$ cat config.mk
export PLATFORM = asap7
export DESIGN_NAME = alu_nibble_seq_flat
export DESIGN_NICKNAME = d
export VERILOG_FILES = /design/src/rtl/alu_seq_pkg.sv /design/src/rtl/alu_nibble_seq_if.sv /design/src/rtl/alu_seq_nibble_sel.sv /design/src/rtl/alu_nibble_seq.sv /design/src/flat_wrapper.sv
export SDC_FILE = /design/constraint.sdc
export NUM_CORES = 1
export LEC_CHECK = 0
export ABC_AREA = 0
export BUFFER_PORTS_ARGS = -buffer_cell BUFx2_ASAP7_75t_R
export CAP_MARGIN = 20
export CORE_MARGIN = 1
export CORE_UTILIZATION = 45
export CORNER = TC
export DETAILED_ROUTE_END_ITERATION = 12
export PLACE_DENSITY = 0.69
export SYNTH_ARGS = -nofsm -noshare
export SYNTH_HDL_FRONTEND = slang
export SYNTH_SLANG_ARGS = --single-unit
$ cat constraint.sdc
# times in ps, capacitances in fF
create_clock -name clk -period 560 [get_ports clk]
set_clock_uncertainty 5 [all_clocks]
set_input_delay 28 -clock clk [delete_from_list [all_inputs] [get_ports clk]]
set_output_delay 28 -clock clk [all_outputs]
set_load 3 [all_outputs]
$ cat src/rtl/alu_seq_pkg.sv
`default_nettype none
// ============================================================================
// Module   : alu_seq_pkg
// Purpose  : Shared types for the nibble sequencer and the 4-bit ALU.
// Revision : 1.0 - initial release
// ============================================================================
package alu_seq_pkg;

    typedef enum logic [2:0] {
        OP_ADD   = 3'd0,
        OP_SUB   = 3'd1,
        OP_XOR   = 3'd2,
        OP_XNOR  = 3'd3,
        OP_COMP  = 3'd4,
        OP_AND   = 3'd5,
        OP_OR    = 3'd6,
        OP_RSHFT = 3'd7
    } AluSeqOp;

    typedef enum logic [1:0] {
        ST_IDLE = 2'd0,
        ST_RUN  = 2'd1,
        ST_DONE = 2'd2
    } AluSeqState;

    typedef struct packed {
        logic       carry_in;
        logic       inv_b;
        logic [2:0] func;
    } AluCtrl;

    typedef AluCtrl AluCmd;

    typedef struct packed {
        logic [3:0] d1;
        logic [3:0] d2;
        AluCtrl     ctrl;
    } AluArgs;

    typedef struct packed {
        logic [3:0] res;
        logic       carry_out;
    } AluRet;

    localparam logic [2:0] c_FUNC_ADD = 3'd0;
    localparam logic [2:0] c_FUNC_XOR = 3'd1;
    localparam logic [2:0] c_FUNC_AND = 3'd2;
    localparam logic [2:0] c_FUNC_OR  = 3'd3;
    localparam logic [2:0] c_FUNC_SHR = 3'd4;

    // Don't-care fields of the ALU command table are resolved to 0 here.
    function automatic AluCmd op_to_alucmd(input AluSeqOp op);
        AluCmd cmd;
        cmd = '0;
        case (op)
            OP_ADD:   cmd = '{carry_in: 1'b0, inv_b: 1'b0, func: c_FUNC_ADD};
            OP_SUB:   cmd = '{carry_in: 1'b1, inv_b: 1'b1, func: c_FUNC_ADD};
            OP_COMP:  cmd = '{carry_in: 1'b0, inv_b: 1'b1, func: c_FUNC_ADD};
            OP_XOR:   cmd = '{carry_in: 1'b0, inv_b: 1'b0, func: c_FUNC_XOR};
            OP_XNOR:  cmd = '{carry_in: 1'b0, inv_b: 1'b1, func: c_FUNC_XOR};
            OP_AND:   cmd = '{carry_in: 1'b0, inv_b: 1'b0, func: c_FUNC_AND};
            OP_OR:    cmd = '{carry_in: 1'b0, inv_b: 1'b0, func: c_FUNC_OR};
            OP_RSHFT: cmd = '{carry_in: 1'b0, inv_b: 1'b0, func: c_FUNC_SHR};
            default:  cmd = '0;
        endcase
        return cmd;
    endfunction

endpackage
`default_nettype wire

$ cat src/rtl/alu_nibble_seq_if.sv
`default_nettype none
// ============================================================================
// Module   : alu_nibble_seq_if
// Purpose  : Request/response handshake bundle of the nibble sequencer.
// Revision : 1.0 - initial release
// ============================================================================
interface alu_nibble_seq_if
    import alu_seq_pkg::*;
#(
    parameter int WIDTH = 16
) ();
    logic             in_valid;
    logic             in_ready;
    AluSeqOp          in_op;
    logic [WIDTH-1:0] in_a;
    logic [WIDTH-1:0] in_b;
    logic             out_valid;
    logic             out_ready;
    logic [WIDTH-1:0] out_res;
    logic             out_carry;
    logic             out_eq;

    modport master (
        output in_valid, in_op, in_a, in_b, out_ready,
        input  in_ready, out_valid, out_res, out_carry, out_eq
    );

    modport slave (
        input  in_valid, in_op, in_a, in_b, out_ready,
        output in_ready, out_valid, out_res, out_carry, out_eq
    );
endinterface
`default_nettype wire

$ cat src/rtl/alu_seq_nibble_sel.sv
`default_nettype none
// ============================================================================
// Module   : alu_seq_nibble_sel
// Purpose  : Picks the operand nibbles and carry_in for the current step.
// Revision : 1.0 - initial release
// ============================================================================
module alu_seq_nibble_sel
    import alu_seq_pkg::*;
#(
    parameter int WIDTH = 16,
    parameter int IDXW  = 2
) (
    input  AluSeqOp          op,
    input  logic [IDXW-1:0]  idx,
    input  logic [WIDTH-1:0] a,
    input  logic [WIDTH-1:0] b,
    input  logic             carry,
    output AluArgs           args
);
    logic [WIDTH-1:0] w_a_sh;
    logic [WIDTH-1:0] w_b_sh;

    assign w_a_sh = a >> {idx, 2'b00};
    assign w_b_sh = b >> {idx, 2'b00};

    always_comb begin
        args.d1   = w_a_sh[3:0];
        args.d2   = w_b_sh[3:0];
        args.ctrl = op_to_alucmd(op);
        case (op)
            OP_ADD, OP_SUB, OP_COMP: begin
                if (idx != '0) args.ctrl.carry_in = carry;
            end
            // Top nibble sees zero here because the shift already emptied bit 4.
            OP_RSHFT: args.ctrl.carry_in = w_b_sh[4];
            default:  args.ctrl.carry_in = 1'b0;
        endcase
    end
endmodule
`default_nettype wire

$ cat src/rtl/alu_nibble_seq.sv
`default_nettype none
// ============================================================================
// Module   : alu_nibble_seq
// Purpose  : Runs a WIDTH-bit operation through the 4-bit ALU nibble by nibble.
// Revision : 1.0 - initial release
// ============================================================================
module alu_nibble_seq
    import alu_seq_pkg::*;
#(
    parameter int WIDTH = 16
) (
    input  logic                   clk,
    input  logic                   rst,
    alu_nibble_seq_if.slave        bus,
    output AluArgs                 alu_args,
    input  AluRet                  alu_ret
);
    localparam int NIB  = WIDTH / 4;
    localparam int IDXW = (NIB > 1) ? $clog2(NIB) : 1;
    localparam logic [IDXW-1:0] c_IDX_LAST = IDXW'(NIB - 1);

    generate
        if ((WIDTH % 4) != 0 || WIDTH < 8) begin : g_width_check
            $error("alu_nibble_seq: WIDTH must be a multiple of 4 and at least 8");
        end
    endgenerate

    AluSeqState       r_state;
    AluSeqState       w_state_nxt;
    AluSeqOp          r_op;
    logic [WIDTH-1:0] r_a;
    logic [WIDTH-1:0] r_b;
    logic [WIDTH-1:0] r_res;
    logic [IDXW-1:0]  r_idx;
    logic             r_carry;
    logic             r_eq;
    AluArgs           w_sel_args;

    alu_seq_nibble_sel #(
        .WIDTH (WIDTH),
        .IDXW  (IDXW)
    ) u_sel (
        .op    (r_op),
        .idx   (r_idx),
        .a     (r_a),
        .b     (r_b),
        .carry (r_carry),
        .args  (w_sel_args)
    );

    always_ff @(posedge clk or posedge rst) begin
        if (rst) r_state <= ST_IDLE;
        else     r_state <= w_state_nxt;
    end

    always_comb begin
        w_state_nxt = r_state;
        alu_args    = '0;
        case (r_state)
            ST_IDLE: if (bus.in_valid) w_state_nxt = ST_RUN;
            ST_RUN: begin
                alu_args = w_sel_args;
                if (r_idx == c_IDX_LAST) w_state_nxt = ST_DONE;
            end
            ST_DONE: if (bus.out_ready) w_state_nxt = ST_IDLE;
            default: w_state_nxt = ST_IDLE;
        endcase
    end

    always_ff @(posedge clk or posedge rst) begin
        if (rst) begin
            r_op    <= OP_ADD;
            r_a     <= '0;
            r_b     <= '0;
            r_res   <= '0;
            r_idx   <= '0;
            r_carry <= 1'b0;
            r_eq    <= 1'b0;
        end else begin
            case (r_state)
                ST_IDLE: begin
                    if (bus.in_valid) begin
                        r_op  <= bus.in_op;
                        r_a   <= bus.in_a;
                        r_b   <= bus.in_b;
                        r_idx <= '0;
                        r_eq  <= 1'b1;
                    end
                end
                ST_RUN: begin
                    r_res[{r_idx, 2'b00} +: 4] <= alu_ret.res;
                    r_carry <= alu_ret.carry_out;
                    r_eq    <= r_eq & (alu_ret.res == 4'hF);
                    r_idx   <= r_idx + IDXW'(1);
                end
                default: ;
            endcase
        end
    end

    assign bus.in_ready  = (r_state == ST_IDLE);
    assign bus.out_valid = (r_state == ST_DONE);
    assign bus.out_res   = r_res;
    assign bus.out_carry = r_carry;
    assign bus.out_eq    = (r_op == OP_COMP) & r_eq;
endmodule
`default_nettype wire
$ cat src/flat_wrapper.sv
// flat-port wrapper written by rule: the top's interface ports become plain ports
module alu_nibble_seq_flat import alu_seq_pkg::*;
#(
    parameter int WIDTH = 16
)
  (clk, rst, alu_args, alu_ret, bus_in_valid, bus_in_op, bus_in_a, bus_in_b, bus_out_ready, bus_in_ready, bus_out_valid, bus_out_res, bus_out_carry, bus_out_eq);
  alu_nibble_seq_if #(.WIDTH(WIDTH)) bus_i ();
  input  logic clk;
  input  logic rst;
  output AluArgs alu_args;
  input  AluRet alu_ret;
  input wire logic [$bits(bus_i.in_valid)-1:0] bus_in_valid;
  input wire logic [$bits(bus_i.in_op)-1:0] bus_in_op;
  input wire logic [$bits(bus_i.in_a)-1:0] bus_in_a;
  input wire logic [$bits(bus_i.in_b)-1:0] bus_in_b;
  input wire logic [$bits(bus_i.out_ready)-1:0] bus_out_ready;
  output wire logic [$bits(bus_i.in_ready)-1:0] bus_in_ready;
  output wire logic [$bits(bus_i.out_valid)-1:0] bus_out_valid;
  output wire logic [$bits(bus_i.out_res)-1:0] bus_out_res;
  output wire logic [$bits(bus_i.out_carry)-1:0] bus_out_carry;
  output wire logic [$bits(bus_i.out_eq)-1:0] bus_out_eq;
  assign bus_i.in_valid = bus_in_valid;
  assign bus_i.in_op = bus_in_op;
  assign bus_i.in_a = bus_in_a;
  assign bus_i.in_b = bus_in_b;
  assign bus_i.out_ready = bus_out_ready;
  assign bus_in_ready = bus_i.in_ready;
  assign bus_out_valid = bus_i.out_valid;
  assign bus_out_res = bus_i.out_res;
  assign bus_out_carry = bus_i.out_carry;
  assign bus_out_eq = bus_i.out_eq;
  alu_nibble_seq #(.WIDTH(WIDTH)) u_core (.clk(clk), .rst(rst), .bus(bus_i), .alu_args(alu_args), .alu_ret(alu_ret));
endmodule
$ cat asap7_excerpts/config.mk
# Some lines of asap7/config.mk
# The design's config.mk overrides what is set with ?=.
export DONT_USE_CELLS          = *x1p*_ASAP7* *xp*_ASAP7*
export DONT_USE_CELLS          += SDF* ICG*
export PLACE_DENSITY ?= 0.60
export MIN_ROUTING_LAYER       ?= M2
export MIN_CLK_ROUTING_LAYER   ?= M4
export MAX_ROUTING_LAYER       ?= M7
$ cat asap7_excerpts/tech.lef
# Some lines of asap7/lef/asap7_tech_1x_201209.lef
LAYER M1
  TYPE ROUTING ;
  DIRECTION VERTICAL ;
  PITCH 0.036 ;
  WIDTH 0.018 ;
END M1
LAYER M2
  TYPE ROUTING ;
  DIRECTION HORIZONTAL ;
  WIDTH 0.018 ;
  PITCH 0.045 0.036 ;
END M2
LAYER M3
  TYPE ROUTING ;
  DIRECTION VERTICAL ;
  PITCH 0.036 ;
  WIDTH 0.018 ;
END M3
LAYER M4
  TYPE ROUTING ;
  DIRECTION HORIZONTAL ;
  PITCH 0.048 ;
  WIDTH 0.024 ;
END M4
LAYER M5
  TYPE ROUTING ;
  DIRECTION VERTICAL ;
  PITCH 0.048 ;
  WIDTH 0.024 ;
END M5
LAYER M6
  TYPE ROUTING ;
  DIRECTION HORIZONTAL ;
  PITCH 0.064 ;
  WIDTH 0.032 ;
END M6
LAYER M7
  TYPE ROUTING ;
  DIRECTION VERTICAL ;
  PITCH 0.064 ;
  WIDTH 0.032 ;
  TYPE ROUTING ;
  DIRECTION VERTICAL ;
END M7
# Some lines of asap7/lef/asap7sc7p5t_28_R_1x_220121a.lef
SITE asap7sc7p5t
  CLASS CORE ;
  SIZE 0.054 BY 0.270 ;
END asap7sc7p5t
$ cat asap7_excerpts/setRC.tcl
# Some lines of asap7/setRC.tcl
# kohm/um and fF/um, for estimates until the routed wires are extracted.
set_layer_rc -layer M2 -resistance 4.62311E-02 -capacitance 1.84542E-01
set_layer_rc -layer M3 -resistance 3.63251E-02 -capacitance 1.53955E-01
set_layer_rc -layer M4 -resistance 2.03083E-02 -capacitance 1.89434E-01
set_layer_rc -layer M5 -resistance 1.93005E-02 -capacitance 1.71593E-01
set_layer_rc -layer M6 -resistance 1.18619E-02 -capacitance 1.76146E-01
set_layer_rc -layer M7 -resistance 1.25311E-02 -capacitance 1.47030E-01
set_wire_rc -signal -resistance 3.23151E-02 -capacitance 1.73323E-01
set_wire_rc -clock -resistance 5.13971E-02 -capacitance 1.44549E-01
$ cat asap7_excerpts/cells.lib
/* An excerpt, not the whole library; the values are those that the flow read. It holds, for a
   selection of cell families, the type with the most instances after synthesis (run 1). Some cells
   of the worst setup path after layout (run 1) are included. Delay tables are given for some arcs
   of that path, cut to the rows and columns near its slews and loads. Where several tables fit an
   arc's edges, the slowest sets its delay; tables that set no delay on this path are left out.
   Units and nominal conditions, the same in each file, are given once. Everything else is left out.
   */
/* asap7/lib/NLDM/asap7sc7p5t_INVBUF_RVT_TT_nldm_220122.lib.gz */
library (asap7sc7p5t_INVBUF_RVT_TT_nldm_211120) {
  delay_model : table_lookup;
  capacitive_load_unit (1,ff);
  leakage_power_unit : "1pW";
  time_unit : "1ps";
  voltage_unit : "1V";
  input_threshold_pct_fall : 50;
  input_threshold_pct_rise : 50;
  nom_temperature : 25;
  nom_voltage : 0.7;
  output_threshold_pct_fall : 50;
  output_threshold_pct_rise : 50;
  slew_lower_threshold_pct_fall : 10;
  slew_lower_threshold_pct_rise : 10;
  slew_upper_threshold_pct_fall : 90;
  slew_upper_threshold_pct_rise : 90;
  operating_conditions (PVT_0P7V_25C) {
    process : 1;
    temperature : 25;
    voltage : 0.7;
  }
  lu_table_template (delay_template_7x7_x1) {
    variable_1 : input_net_transition;
    variable_2 : total_output_net_capacitance;
  }
  cell (BUFx2_ASAP7_75t_R) {
    area : 0.0729;
    pin (Y) {
      direction : output;
      function : "A";
      timing () {
        related_pin : "A";
        timing_sense : positive_unate;
        timing_type : combinational;
        cell_fall (delay_template_7x7_x1) {
          index_1 ("5, 10, 20");
          index_2 ("2.88, 5.76, 11.52");
          values ( \
            "21.5177, 26.7805, 36.4587", \
            "23.2247, 28.4881, 38.1668", \
            "26.8191, 32.0155, 41.7962" \
          );
        }
      }
    }
    pin (A) {
      direction : input;
      capacitance : 0.534279;
      rise_capacitance : 0.534279;
      fall_capacitance : 0.53423;
    }
  }
  cell (INVx1_ASAP7_75t_R) {
    area : 0.04374;
    pin (Y) {
      direction : output;
      function : "!A";
      timing () {
        related_pin : "A";
        timing_sense : negative_unate;
        timing_type : combinational;
        cell_fall (delay_template_7x7_x1) {
          index_1 ("80, 160");
          index_2 ("5.76, 11.52");
          values ( \
            "47.1425, 68.0362", \
            "63.7283, 92.1292" \
          );
        }
      }
    }
    pin (A) {
      direction : input;
      capacitance : 0.619928;
      rise_capacitance : 0.619928;
      fall_capacitance : 0.619647;
    }
  }
}
/* asap7/lib/NLDM/asap7sc7p5t_OA_RVT_TT_nldm_211120.lib.gz */
library (asap7sc7p5t_OA_RVT_TT_nldm_211120) {
  lu_table_template (delay_template_7x7_x1) {
    variable_1 : input_net_transition;
    variable_2 : total_output_net_capacitance;
  }
  cell (OA211x2_ASAP7_75t_R) {
    area : 0.11664;
    pin (Y) {
      direction : output;
      function : "(A1 * B * C) + (A2 * B * C)";
      timing () {
        related_pin : "C";
        timing_sense : positive_unate;
        timing_type : combinational;
        when : "(A1 * A2 * B)";
        cell_fall (delay_template_7x7_x1) {
          index_1 ("40, 80, 160");
          index_2 ("1.44, 2.88, 5.76");
          values ( \
            "49.774, 53.8421, 60.2916", \
            "64.0913, 68.2256, 74.6866", \
            "86.499, 91.0953, 98.195" \
          );
        }
      }
    }
    pin (A1) {
      direction : input;
      capacitance : 0.488092;
      rise_capacitance : 0.483123;
      fall_capacitance : 0.488092;
    }
    pin (A2) {
      direction : input;
      capacitance : 0.516908;
      rise_capacitance : 0.516651;
      fall_capacitance : 0.516908;
    }
    pin (B) {
      direction : input;
      capacitance : 0.393812;
      rise_capacitance : 0.393812;
      fall_capacitance : 0.387549;
    }
    pin (C) {
      direction : input;
      capacitance : 0.404454;
      rise_capacitance : 0.404454;
      fall_capacitance : 0.395856;
    }
  }
  cell (OA21x2_ASAP7_75t_R) {
    area : 0.10206;
    leakage_power () {
      value : 177.822;
    }
    pin (Y) {
      direction : output;
      function : "(A1 * B) + (A2 * B)";
      timing () {
        related_pin : "A1";
        timing_sense : positive_unate;
        timing_type : combinational;
        cell_fall (delay_template_7x7_x1) {
          index_1 ("10, 20");
          index_2 ("1.44, 2.88");
          values ( \
            "25.1168, 28.5936", \
            "27.6404, 31.1131" \
          );
        }
      }
    }
    pin (A1) {
      direction : input;
      capacitance : 0.554684;
      rise_capacitance : 0.547145;
      fall_capacitance : 0.554684;
    }
    pin (A2) {
      direction : input;
      capacitance : 0.584891;
      rise_capacitance : 0.583924;
      fall_capacitance : 0.584891;
    }
    pin (B) {
      direction : input;
      capacitance : 0.572654;
      rise_capacitance : 0.572654;
      fall_capacitance : 0.565111;
    }
  }
}
/* asap7/lib/NLDM/asap7sc7p5t_SEQ_RVT_TT_nldm_220123.lib */
library (asap7sc7p5t_SEQ_RVT_TT_nldm_220123) {
  lu_table_template (delay_template_7x7) {
    variable_1 : input_net_transition;
    variable_2 : total_output_net_capacitance;
  }
  cell (DFFASRHQNx1_ASAP7_75t_R) {
    area : 0.37908;
    leakage_power () {
      value : 288.555;
    }
    pin (QN) {
      direction : output;
      function : "IQN";
      timing () {
        related_pin : "CLK";
        timing_sense : non_unate;
        timing_type : rising_edge;
        cell_rise (delay_template_7x7) {
          index_1 ("20, 40");
          index_2 ("11.52, 23.04, 46.08");
          values ( \
            "108.496, 154.343, 245.679", \
            "114.05, 160.054, 251.087" \
          );
        }
      }
    }
    pin (CLK) {
      direction : input;
      capacitance : 0.462899;
      rise_capacitance : 0.462899;
      fall_capacitance : 0.461096;
    }
    pin (D) {
      direction : input;
      capacitance : 0.561679;
      rise_capacitance : 0.561679;
      fall_capacitance : 0.558755;
    }
    pin (RESETN) {
      direction : input;
      capacitance : 0.73979;
      rise_capacitance : 0.73979;
      fall_capacitance : 0.737324;
    }
    pin (SETN) {
      direction : input;
      capacitance : 1.07945;
      rise_capacitance : 1.07724;
      fall_capacitance : 1.07945;
    }
    ff (IQN,IQNN) {
      clear : "!SETN";
      clocked_on : "CLK";
      next_state : "!D";
      preset : "!RESETN";
    }
  }
}
/* asap7/lib/NLDM/asap7sc7p5t_SIMPLE_RVT_TT_nldm_211120.lib.gz */
library (asap7sc7p5t_SIMPLE_RVT_TT_nldm_211120) {
  cell (NAND2x1_ASAP7_75t_R) {
    area : 0.08748;
    leakage_power () {
      value : 91.2355;
    }
    pin (Y) {
      direction : output;
      function : "(!A) + (!B)";
    }
    pin (A) {
      direction : input;
      capacitance : 0.990183;
      rise_capacitance : 0.990183;
      fall_capacitance : 0.953971;
    }
    pin (B) {
      direction : input;
      capacitance : 0.990331;
      rise_capacitance : 0.988843;
      fall_capacitance : 0.990331;
    }
  }
}
# Yosys cells after proc, flatten, opt, wreduce, memory -nomap -nowiden
# Memories as Yosys holds them, arrays and structs flattened.
# Cells that the tools add are included.
# classes
addsub	2
eq_ne	10
shifts	4
n_mux	12
bitwise_logic	2
reduce_logical	8
# op_table
op	n
16-bit bitwise mux	1
4-bit by 6-bit variable shift with 16-bit output (first input constant)	1
4-bit by 6-bit variable part select with 16-bit output	1
16-bit by 4-bit >> shifter with 4-bit output	1
16-bit by 4-bit >> shifter with 5-bit output	1
13-bit two-way mux	1
2-bit two-way mux	4
3-bit equality test (second input constant)	2
4-bit negator with 6-bit output	1
2-bit one-hot mux with 3 select lines	1
2-bit equality test (second input constant)	2
4-bit equality test (second input constant)	1
2-bit inequality test (second input constant)	2
1-bit one-hot mux with 2 select lines	2
2-bit one-hot mux with 2 select lines	1
2-bit AND reduction	2
2-bit nonzero test	2
3-bit by 1-bit equality test with 1-bit output (second input constant)	1
3-bit logical NOT	1
3-bit AND reduction	1
3-bit OR reduction	1
2-bit by 1-bit adder with 2-bit output (second input constant)	1
1-bit bitwise AND	2
2-bit by 1-bit equality test with 1-bit output (second input constant)	1
other kinds (3)	4
# totals
register_bits	57
mem_bits_ro	40
out_inout_bits	33
wordCells	47
mem_count	1
# memory_table
memory	depth	word_bits	read_ports	rd_clocked_by_memory_dff	write_ports	line_no	rtl
(name not given)	8	5	1	0	0	alu_seq_pkg.sv:55	case (op)

# Longest topological paths before layout
# Gate-level depths: netlist (run 1).
# logic_depth
word_depth	4
ltp_mapped	6
ltp_nobuf	4

# Modules after synthesis
# Synthesis (run 1) repeated with hierarchy kept, for this count alone.
# unflattened
cells_unflattened	342
hier_area_um2	45.737
# by_module_without_submodules
module	instances	cells_per_inst	area_per_inst_um2	seq_area_each_um2
alu_nibble_seq	1	273	39.614	21.608
alu_seq_nibble_sel	1	69	6.124	0.000

# Least setup slack after synthesis (run 1)
# No wires, ideal clock.
# synth_timing
kind	reg-to-output
from	register u_core.r_state[0]
to	output alu_args[4] in the netlist's numbering
arrival_time_ps	200.4
required_ps	527.0
setup_slack_ps	326.6
stages_incl_launch_ff	5
n_path_buf	0
cell_sequence	DFFASRHQNx1 > INVx2 > AND2x2 > AND3x4 > AO32x1
# synth_rtl
element	line_no	rtl
from (decl)	alu_nibble_seq.sv:28	AluSeqState r_state;
from (signal assigned)	alu_nibble_seq.sv:53	else r_state <= w_state_nxt;
to (decl)	flat_wrapper.sv:10	output AluArgs alu_args;

# Use of the excerpt's cells after synthesis (run 1)
# synth_cells_by_type
cell_type	n	area_um2
DFFASRHQNx1	57	21.608
OA21x2	57	5.817
NAND2x1	45	3.937
INVx1	40	1.750
OA211x2	15	1.750
BUFx2	7	0.510
types not in the excerpt (20)	83	7.932
all cells	304	43.303

# Slew, load and delay along the final worst setup path (run 1)
# Extracted parasitics: loads include the wires, and delays are computed at the effective capacitance, not at the whole load.
# layout_path_start
kind	reg-to-output
launch_clock_arrival_ps	62.3
# layout_arcs
cell_type	pins	edges	input_wire_delay_ps	input_transition_ps	load_cap_fF	cell_delay_ps	out_arrival_ps
DFFASRHQNx1	CLK to QN	rise to rise	0.0	30.6	11.91	112.1	174.5
INVx1	A to Y	rise to fall	2.2	118.8	9.44	69.9	246.6
OA211x2	C to Y	fall to fall	1.8	93.4	0.69	65.7	314.0
OA21x2	A1 to Y	fall to fall	0.0	14.8	1.09	25.5	339.5
BUFx2	A to Y	fall to fall	0.2	10.1	3.27	23.8	363.4
# layout_capture
arrival_time_ps	363.8
required_ps	527.0
setup_slack_ps	163.2

==> summary.txt, run 1 <==
Worst hold path
  – Worst Hold End: u_core.r_b[5]
  – Hold Path Origin: bus_in_b[5]
  – Cell count of the worst hold path: 4
  – Min-Delay Path Class: in2reg

Setup path
  – CP required: about 530 ps
  – Crit start category: flip-flop
  – Crit path DAT: 364 ps
  – Path type of the worst setup path: reg2out
  – R2R Path Start: u_core.r_state[1]
  – Reg2Reg Capture Point: u_core.r_b[7]
  – Critical Path End Type: output pin
  – R2r worst-path depth: 3
  – Crit path max fanout: 16
  – Worst reg2reg setup slack: between 200 and 250 ps

Timing
  – Fmax achieved: 2520 MHz
  – Final-report max-slew violation count: 0
  – Slew headroom: 0.224
  – Final hold violations: 0
  – Final setup violating endpoints: 0
  – Fin Setup TNS: 0 ps
  – Period minus WS final: 397 ps
  – Final period utilization: 0.709
  – RSZ-0062 raised after global routing: false
  – Least-Margin Pin Slew: 248 ps

Pwr
  – Leak pwr: 40.2 nW
  – Pwr Density: between 10000 and 15000 nW/µm²
  – Peak VDD IR: 4.03 mV

Logic synthesis
  – Register bit total from synthesis: 57
  – Synth top area share: 0.499
  – Warnings, synthesis: 1
  – Simple-gate share of the synthesized area: 0.162
  – Seq/Total Area, Yosys: 0.499
  – Synth Flop Type: DFFASRHQNx1
  – Top cells by count, synth: DFFASRHQNx1 (57), OA21x2 (57), NAND2x1 (45), INVx1 (40), AO21x1 (30)
  – XOR/XNOR Fraction of Synth Area: 0.00370
  – Adder-cell share of the synthesized area: 0
  – Netlist Area Pre-Place: 43.3 µm²
  – Top cells by area, synth: DFFASRHQNx1 (50%), OA21x2 (13%), NAND2x1 (9.1%)
  – Area leader, netlist: DFFASRHQNx1
  – Asr flop ratio synth: 1.00
  – Avg Synthesized Cell Area: around 0.14 µm²
  – Syn Inst Count: about 300
  – Netlist cell types: 26
  – Compound-Gate Fraction of Synth Area: 0.247
  – Largest family of logic cells by synthesized area: compound AO/OA/AOI/OAI gates

Clock tree
  – H-tree levels: 3
  – CTS buffer count: 9
  – CTS tree: built
  – Postcts setup bufs: 0
  – Clk root buf: BUFx2
  – Max clock buf depth: 2
  – Worst-path clk slew: 31 ps
  – Worst-skew pair later-pin latency: roughly 62 ps
  – # clock sinks: 57

Flow run
  – Max-cap viol count: 0

Drt
  – Iter 0 DRT Violations: 70
  – Vias/cell: 5.90
  – DRC violations left: 0
  – Vias: 3452
  – WL final: 926 µm
  – Post-DRT Antenna Nets: 0
  – First-pass DRT Iterations: 2
  – WL/cell: 1.58 µm

GRT
  – Number of global-route vias before repair: 3319
  – Total track usage: 0.0837
  – First-pass GRT wire length: approximately 1500 µm
  – Grt ovf: 0
  – Largest net degree at the start of global routing: 58

Floorplanning
  – Die area: between 100 and 150 µm²
  – Row cnt: 36
  – Initial core utilization: 0.456
  – I/O pin cnt: 77
  – Width of the die: 11.8 µm
  – Core area: roughly 95 µm²
  – Chip height: ~12 µm

Layout
  – # diodes: 0
  – Layout cell share with drive strength beyond 1: 0.511
  – Nets: about 550
  – Fin cells: 585
  – Area Overhead vs Synth: 36.7%

Placement
  – I/O Buffers: 76
  – Final Wtd Congestion: 0.515
  – HPWL Detailed: about 610 µm
  – Placed Cells: between 400 and 500

Outcome
  – Run status: complete, no violations
sequential cells by signal, summed over array words and instances, names as in the netlist:
signal	count
u_core.bus.out_carry	1
u_core.bus.out_res	16
u_core.r_a	16
u_core.r_b	16
u_core.r_eq	1
u_core.r_idx	2
u_core.r_op	3
u_core.r_state	2
power breakdown:
group          switching (mW)  internal (mW)
combinational           0.196          0.210
sequential             0.0509          0.210
clock                  0.0428         0.0533
total                   0.289          0.474
through the flow:
step / utilization / hold WS (ps) / instance area [µm²] / setup slack [ps] / total power, mW
after floorplan: - / 30.9 / 45.8 / 327 / 0.603
after global placement: 0.543 / 50.1 / 51.6 / 237 / 0.658
after detailed placement: 0.543 / 50.3 / 51.6 / 236 / 0.662
after CTS: 0.620 / 1.25 / 58.9 / 166 / 0.765
after global routing: 0.623 / 5.96 / 59.2 / 146 / 0.792
final: 0.623 / 11.7 / 59.2 / 163 / 0.764
routing by layer:
layer	track usage	wire length [µm]	up-vias
M7	0	0	-
M6	0	0	0
M5	0.0340	43	0
M4	0.0329	94	47
M3	0.169	451	201
M2	0.176	337	1860
M1	-	-	1344
what timing repair did:
item,in CTS,in global routing
hold buffers,77,4
endpoints found under the hold margin,49,10
gates resized for setup,0,0
how the worst max path moves through the flow:
| stage | from | slack (ps) | depth (start not counted) | to |
|---|---|---|---|---|
| 2_1_floorplan | u_core.r_state[0] | 327 | 4 | alu_args[4] |
| 3_3_place_gp | u_core.r_idx[0] | 237 | 4 | alu_args[6] |
| 3_5_place_dp | u_core.r_state[1] | 236 | 3 | u_core.r_b[5] |
| 4_1_cts | u_core.r_idx[0] | 166 | 4 | alu_args[6] |
| 5_1_grt | u_core.r_idx[0] | 146 | 4 | alu_args[6] |
| 6_report | u_core.r_idx[0] | 163 | 4 | alu_args[6] |
placed cells by master, fill, tap and decap left out, drive strengths merged, types with 2 or more instances in the layout:
cell type	Yosys	routed
AO21	30	30
OA21	57	57
AND2	11	11
NOR2	8	8
OA211	15	15
NAND2	46	46
OR3	2	2
INV	42	42
BUF	20	173
AND4	3	3
TIEHI	1	57
AND3	6	6
DFFASRHQN	57	57
critical path, cell delays in order (launching register included):
cell and delay, ps:
DFFASRHQNx1 112, INVx1 70, OA211x2 66, OA21x2 25, BUFx2 24
kinds of logic (layout without fill, tap and decap cells):
| group | after synthesis | in the layout |
|---|---|---|
| xor gates and xnor gates | 1 | 1 |
| buffers and inverters | 62 | 215 |
| DFF | 57 | 57 |
| and+or+nand+nor | 77 | 77 |
| AOI/OAI and AO/OA | 106 | 106 |
| other | 1 | 57 |
final cells by class:
class / count / area, µm²
tie: 57 / 2.49
sequential: 57 / 21.6
fill: 518 / 35.8
multi-input combinational: 184 / 17.9
clock buffer: 15 / 1.72
timing repair buffer: 158 / 11.5
inverter: 42 / 1.88
tap: 72 / 2.10
Note: power is estimated with default switching activity, not from simulation.
==> run 2, diff against run 1 <==
- ABC_AREA: 0 -> 1
- clock period: 560 -> 414 ps (I/O delays scaled with it)
==> run 2 against run 1 <==
Net effect: total power is 30% higher; sequential share of layout area down 0.82 points; register-to-register slack got worse by 92 ps; die area up 4.4%; synthesized area is 5.4% higher; via count shrank 5.0%; synthesized cell count grew 3.3%; flip-flop and latch count stayed put; worst hold slack got worse by 7.1 ps; final area up 2.3%; global-route usage is 0.94 points lower; wire length down 9.9%; critical path type unchanged.
==> summary.txt, run 2 <==
Drt
  – First-pass DRT Iterations: 3 (+1)
  – Wl on M2: 325 µm (-3.6%)
  – DRC violations left: 0 (unchanged)
  – Post-DRT Antenna Nets: 0 (unchanged)
  – Vias: 3278 (-5.0%)
  – WL/cell: 1.39 µm (-12%)
  – Iter 0 DRT Violations: 61 (-13%)
  – Routed M4 length: 81 µm (-14%)
  – WL final: 834 µm (-9.9%)
  – Vias/cell: 5.47 (-7.3%)
  – M3 routed WL: 384 µm (-15%)

Placement
  – Place WS: 129 ps (-106 ps)
  – Final Wtd Congestion: 0.522 (+1.3%)
  – Placed Cells: 504 (+3.1%)
  – I/O Buffers: 76 (unchanged)
  – HPWL Detailed: 575 µm (-5.6%)

Floorplanning
  – Core area: 97.1 µm² (+2.2%)
  – Row cnt: 36 (unchanged)
  – Initial core utilization: 0.470 (+0.0140)
  – Chip height: 12.1 µm (+2.2%)
  – Die area: 146 µm² (+4.4%)
  – I/O pin cnt: 77 (unchanged)
  – Width of the die: 12.1 µm (+2.2%)

Logic synthesis
  – Netlist Area Pre-Place: 45.6 µm² (+5.4%)
  – Area leader, netlist: DFFASRHQNx1
  – Top cells by area, synth: DFFASRHQNx1 (47%), NOR2x1 (11%), AO21x2 (11%)
  – Asr flop ratio synth: 1.00 (unchanged)
  – Netlist cell types: 29 (+12%)
  – Synth Flop Type: DFFASRHQNx1
  – Syn Inst Count: 314 (+3.3%)
  – Seq/Total Area, Yosys: 0.474 (-0.0254)
  – Warnings, synthesis: 1 (unchanged)
  – Synth top area share: 0.474 (-0.0254)
  – Most numerous cell in the Yosys netlist: INVx1
  – Avg Synthesized Cell Area: 0.145 µm² (+2.0%)
  – Top cells by count, synth: INVx1 (63), DFFASRHQNx1 (57), NOR2x1 (57), AO21x2 (48), AOI22x1 (16)
  – Register bit total from synthesis: 57 (unchanged)

Layout
  – Most common cell after layout, fill and taps aside: BUFx2
  – # diodes: 0 (unchanged)
  – Fin cells: 599 (+2.4%)
  – Nets: 567 (+2.5%)
  – Area Overhead vs Synth: 32.8%
  – Layout cell share with drive strength beyond 1: 0.452 (-0.0591)
  – Most frequent cells in the layout: BUFx2 (166), INVx1 (62), NOR2x1 (57), DFFASRHQNx1 (57), TIEHIx1 (57)

Timing
  – Final setup violating endpoints: 0 (unchanged)
  – Least-Margin Pin Slew: 246 ps (-2.06 ps)
  – Fin Setup TNS: 0 ps (unchanged)
  – Setup slack after layout: 61.7 ps (-101 ps)
  – Final period utilization: 0.851
  – Final hold violations: 0 (unchanged)
  – Fmax achieved: 2840 MHz
  – RSZ-0062 raised after global routing: false
  – Final-report max-slew violation count: 0 (unchanged)
  – Period minus WS final: 352 ps
  – Slew headroom: 0.231 (+0.00642)

Setup path
  – WP depth: 5 (+1)
  – R2R Path Start: u_core.r_idx[0]
  – Worst Setup SP: u_core.r_state[1]
  – WP buf/inv: 1 (-1)
  – Crit path max fanout: 11 (-5)
  – CP required: 388 ps (-139 ps)
  – Path type of the worst setup path: reg2out
  – Crit start category: flip-flop
  – Peak per-stage delay on the critical path: 91 ps (-21 ps)
  – Most common cell on crit path: NAND2x1
  – Slowest-stage cell, CP: DFFASRHQNx1
  – R2r worst-path depth: 4 (+1)
  – Crit path DAT: 327 ps (-37 ps)
  – Critical Path End Type: output pin
  – CP Cell Sequence: NAND2x1 > NOR3x1 > NAND2x1 > OAI21x1 > BUFx2
  – Largest delay share family, worst path: simple AND/OR/NAND/NOR gates

Clock tree
  – H-tree levels: 3 (unchanged)
  – CTS tree: built
  – Clk root buf: BUFx2
  – CTS buffer count: 9 (unchanged)
  – Worst-skew pair later-pin latency: 61 ps (-2 ps)
  – Worst-path clk slew: 29 ps (about the same)
  – Max clock buf depth: 2 (unchanged)
  – # clock sinks: 57 (unchanged)

Outcome
  – Run status: complete, no violations

Pwr
  – Peak VDD IR: 6.40 mV (+59%)
  – Leak pwr: 39.6 nW (-1.4%)
  – Pwr Density: 16400 nW/µm² (+27%)
  – Pwr Total: 0.992 mW (+30%)

Worst hold path
  – Hold Path Origin: bus_in_valid
  – Cell count of the worst hold path: 4 (unchanged)
  – Min-Delay Path Class: in2reg

Flow run
  – Max-cap viol count: 0 (unchanged)

GRT
  – Largest net degree at the start of global routing: 72 (+24%)
  – Grt ovf: 0 (unchanged)
  – First-pass GRT wire length: 1420 µm (-4.3%)
  – Total track usage: 0.0743 (-0.00938)
  – Number of global-route vias before repair: 3225 (-2.8%)
[run 2: timing repair]
action	CTS	global route
setup buffers	0	0
hold endpoints to repair	40	4
resized for setup	0	0
hold buffers	76	4
endpoints found under the setup margin	0	0
[run 2: logic make-up after synthesis]
kind of cell	after synthesis	synth area share
other cells	1	0.000959
compound gates	86	0.210
buf+inv	82	0.128
flops	57	0.474
simple gates	88	0.187
[run 2: power by group]
group	internal [mW]	total [mW]	switching, mW
Combinational	0.235	0.527	0.292
Sequential	0.276	0.345	0.0687
Clock	0.0611	0.120	0.0589
Total	0.572	0.992	0.420
[run 2: final timing paths]
path / to / slack (ps)
worst max-delay path: alu_args[4] / 62
min in group asynchronous: u_core.bus.out_res[6] / 9
worst min register to register: u_core.bus.out_res[2] / 66
worst min-delay path: u_core.r_idx[0] / 5
max in group asynchronous: u_core.r_idx[0] / 348
worst max register to register: u_core.bus.out_res[12] / 124
[run 2: per-stage QoR]
stage | hold slack (ps) | util | cell area (µm²)
5_1_grt | 1.07 | 0.624 | 60.6
6_report | 4.56 | 0.624 | 60.6
3_5_place_dp | 40.7 | 0.548 | 53.2
4_1_cts | 1.98 | 0.621 | 60.3
3_3_place_gp | 40.6 | 0.548 | 53.2
2_1_floorplan | 23.6 | - | 48.1
[run 2: cell type report]
type                            instances  area, µm²
Tap cell                               72       2.10
Tie cell                               57       2.49
Sequential cell                        57       21.6
Fill cell                             517       36.5
Clock inverter                          1     0.0729
Inverter                               67       3.16
Multi-Input combinational cell        174       18.1
Timing Repair Buffer                  157       11.5
Clock buffer                           14       1.49
[run 2: per-layer routing]
layer,part of all wire,vias to the layer above,track usage
M1,-,1335,-
M2,0.39,1727,0.167
M3,0.46,168,0.141
M4,0.097,48,0.0318
M5,0.052,0,0.0278
M6,0,0,0
M7,0,-,0
[run 2: worst min-delay path, cell delays in order]
cell and delay, ps:
BUFx2 13, BUFx2 18, OAI21x1 13, AO21x1 23
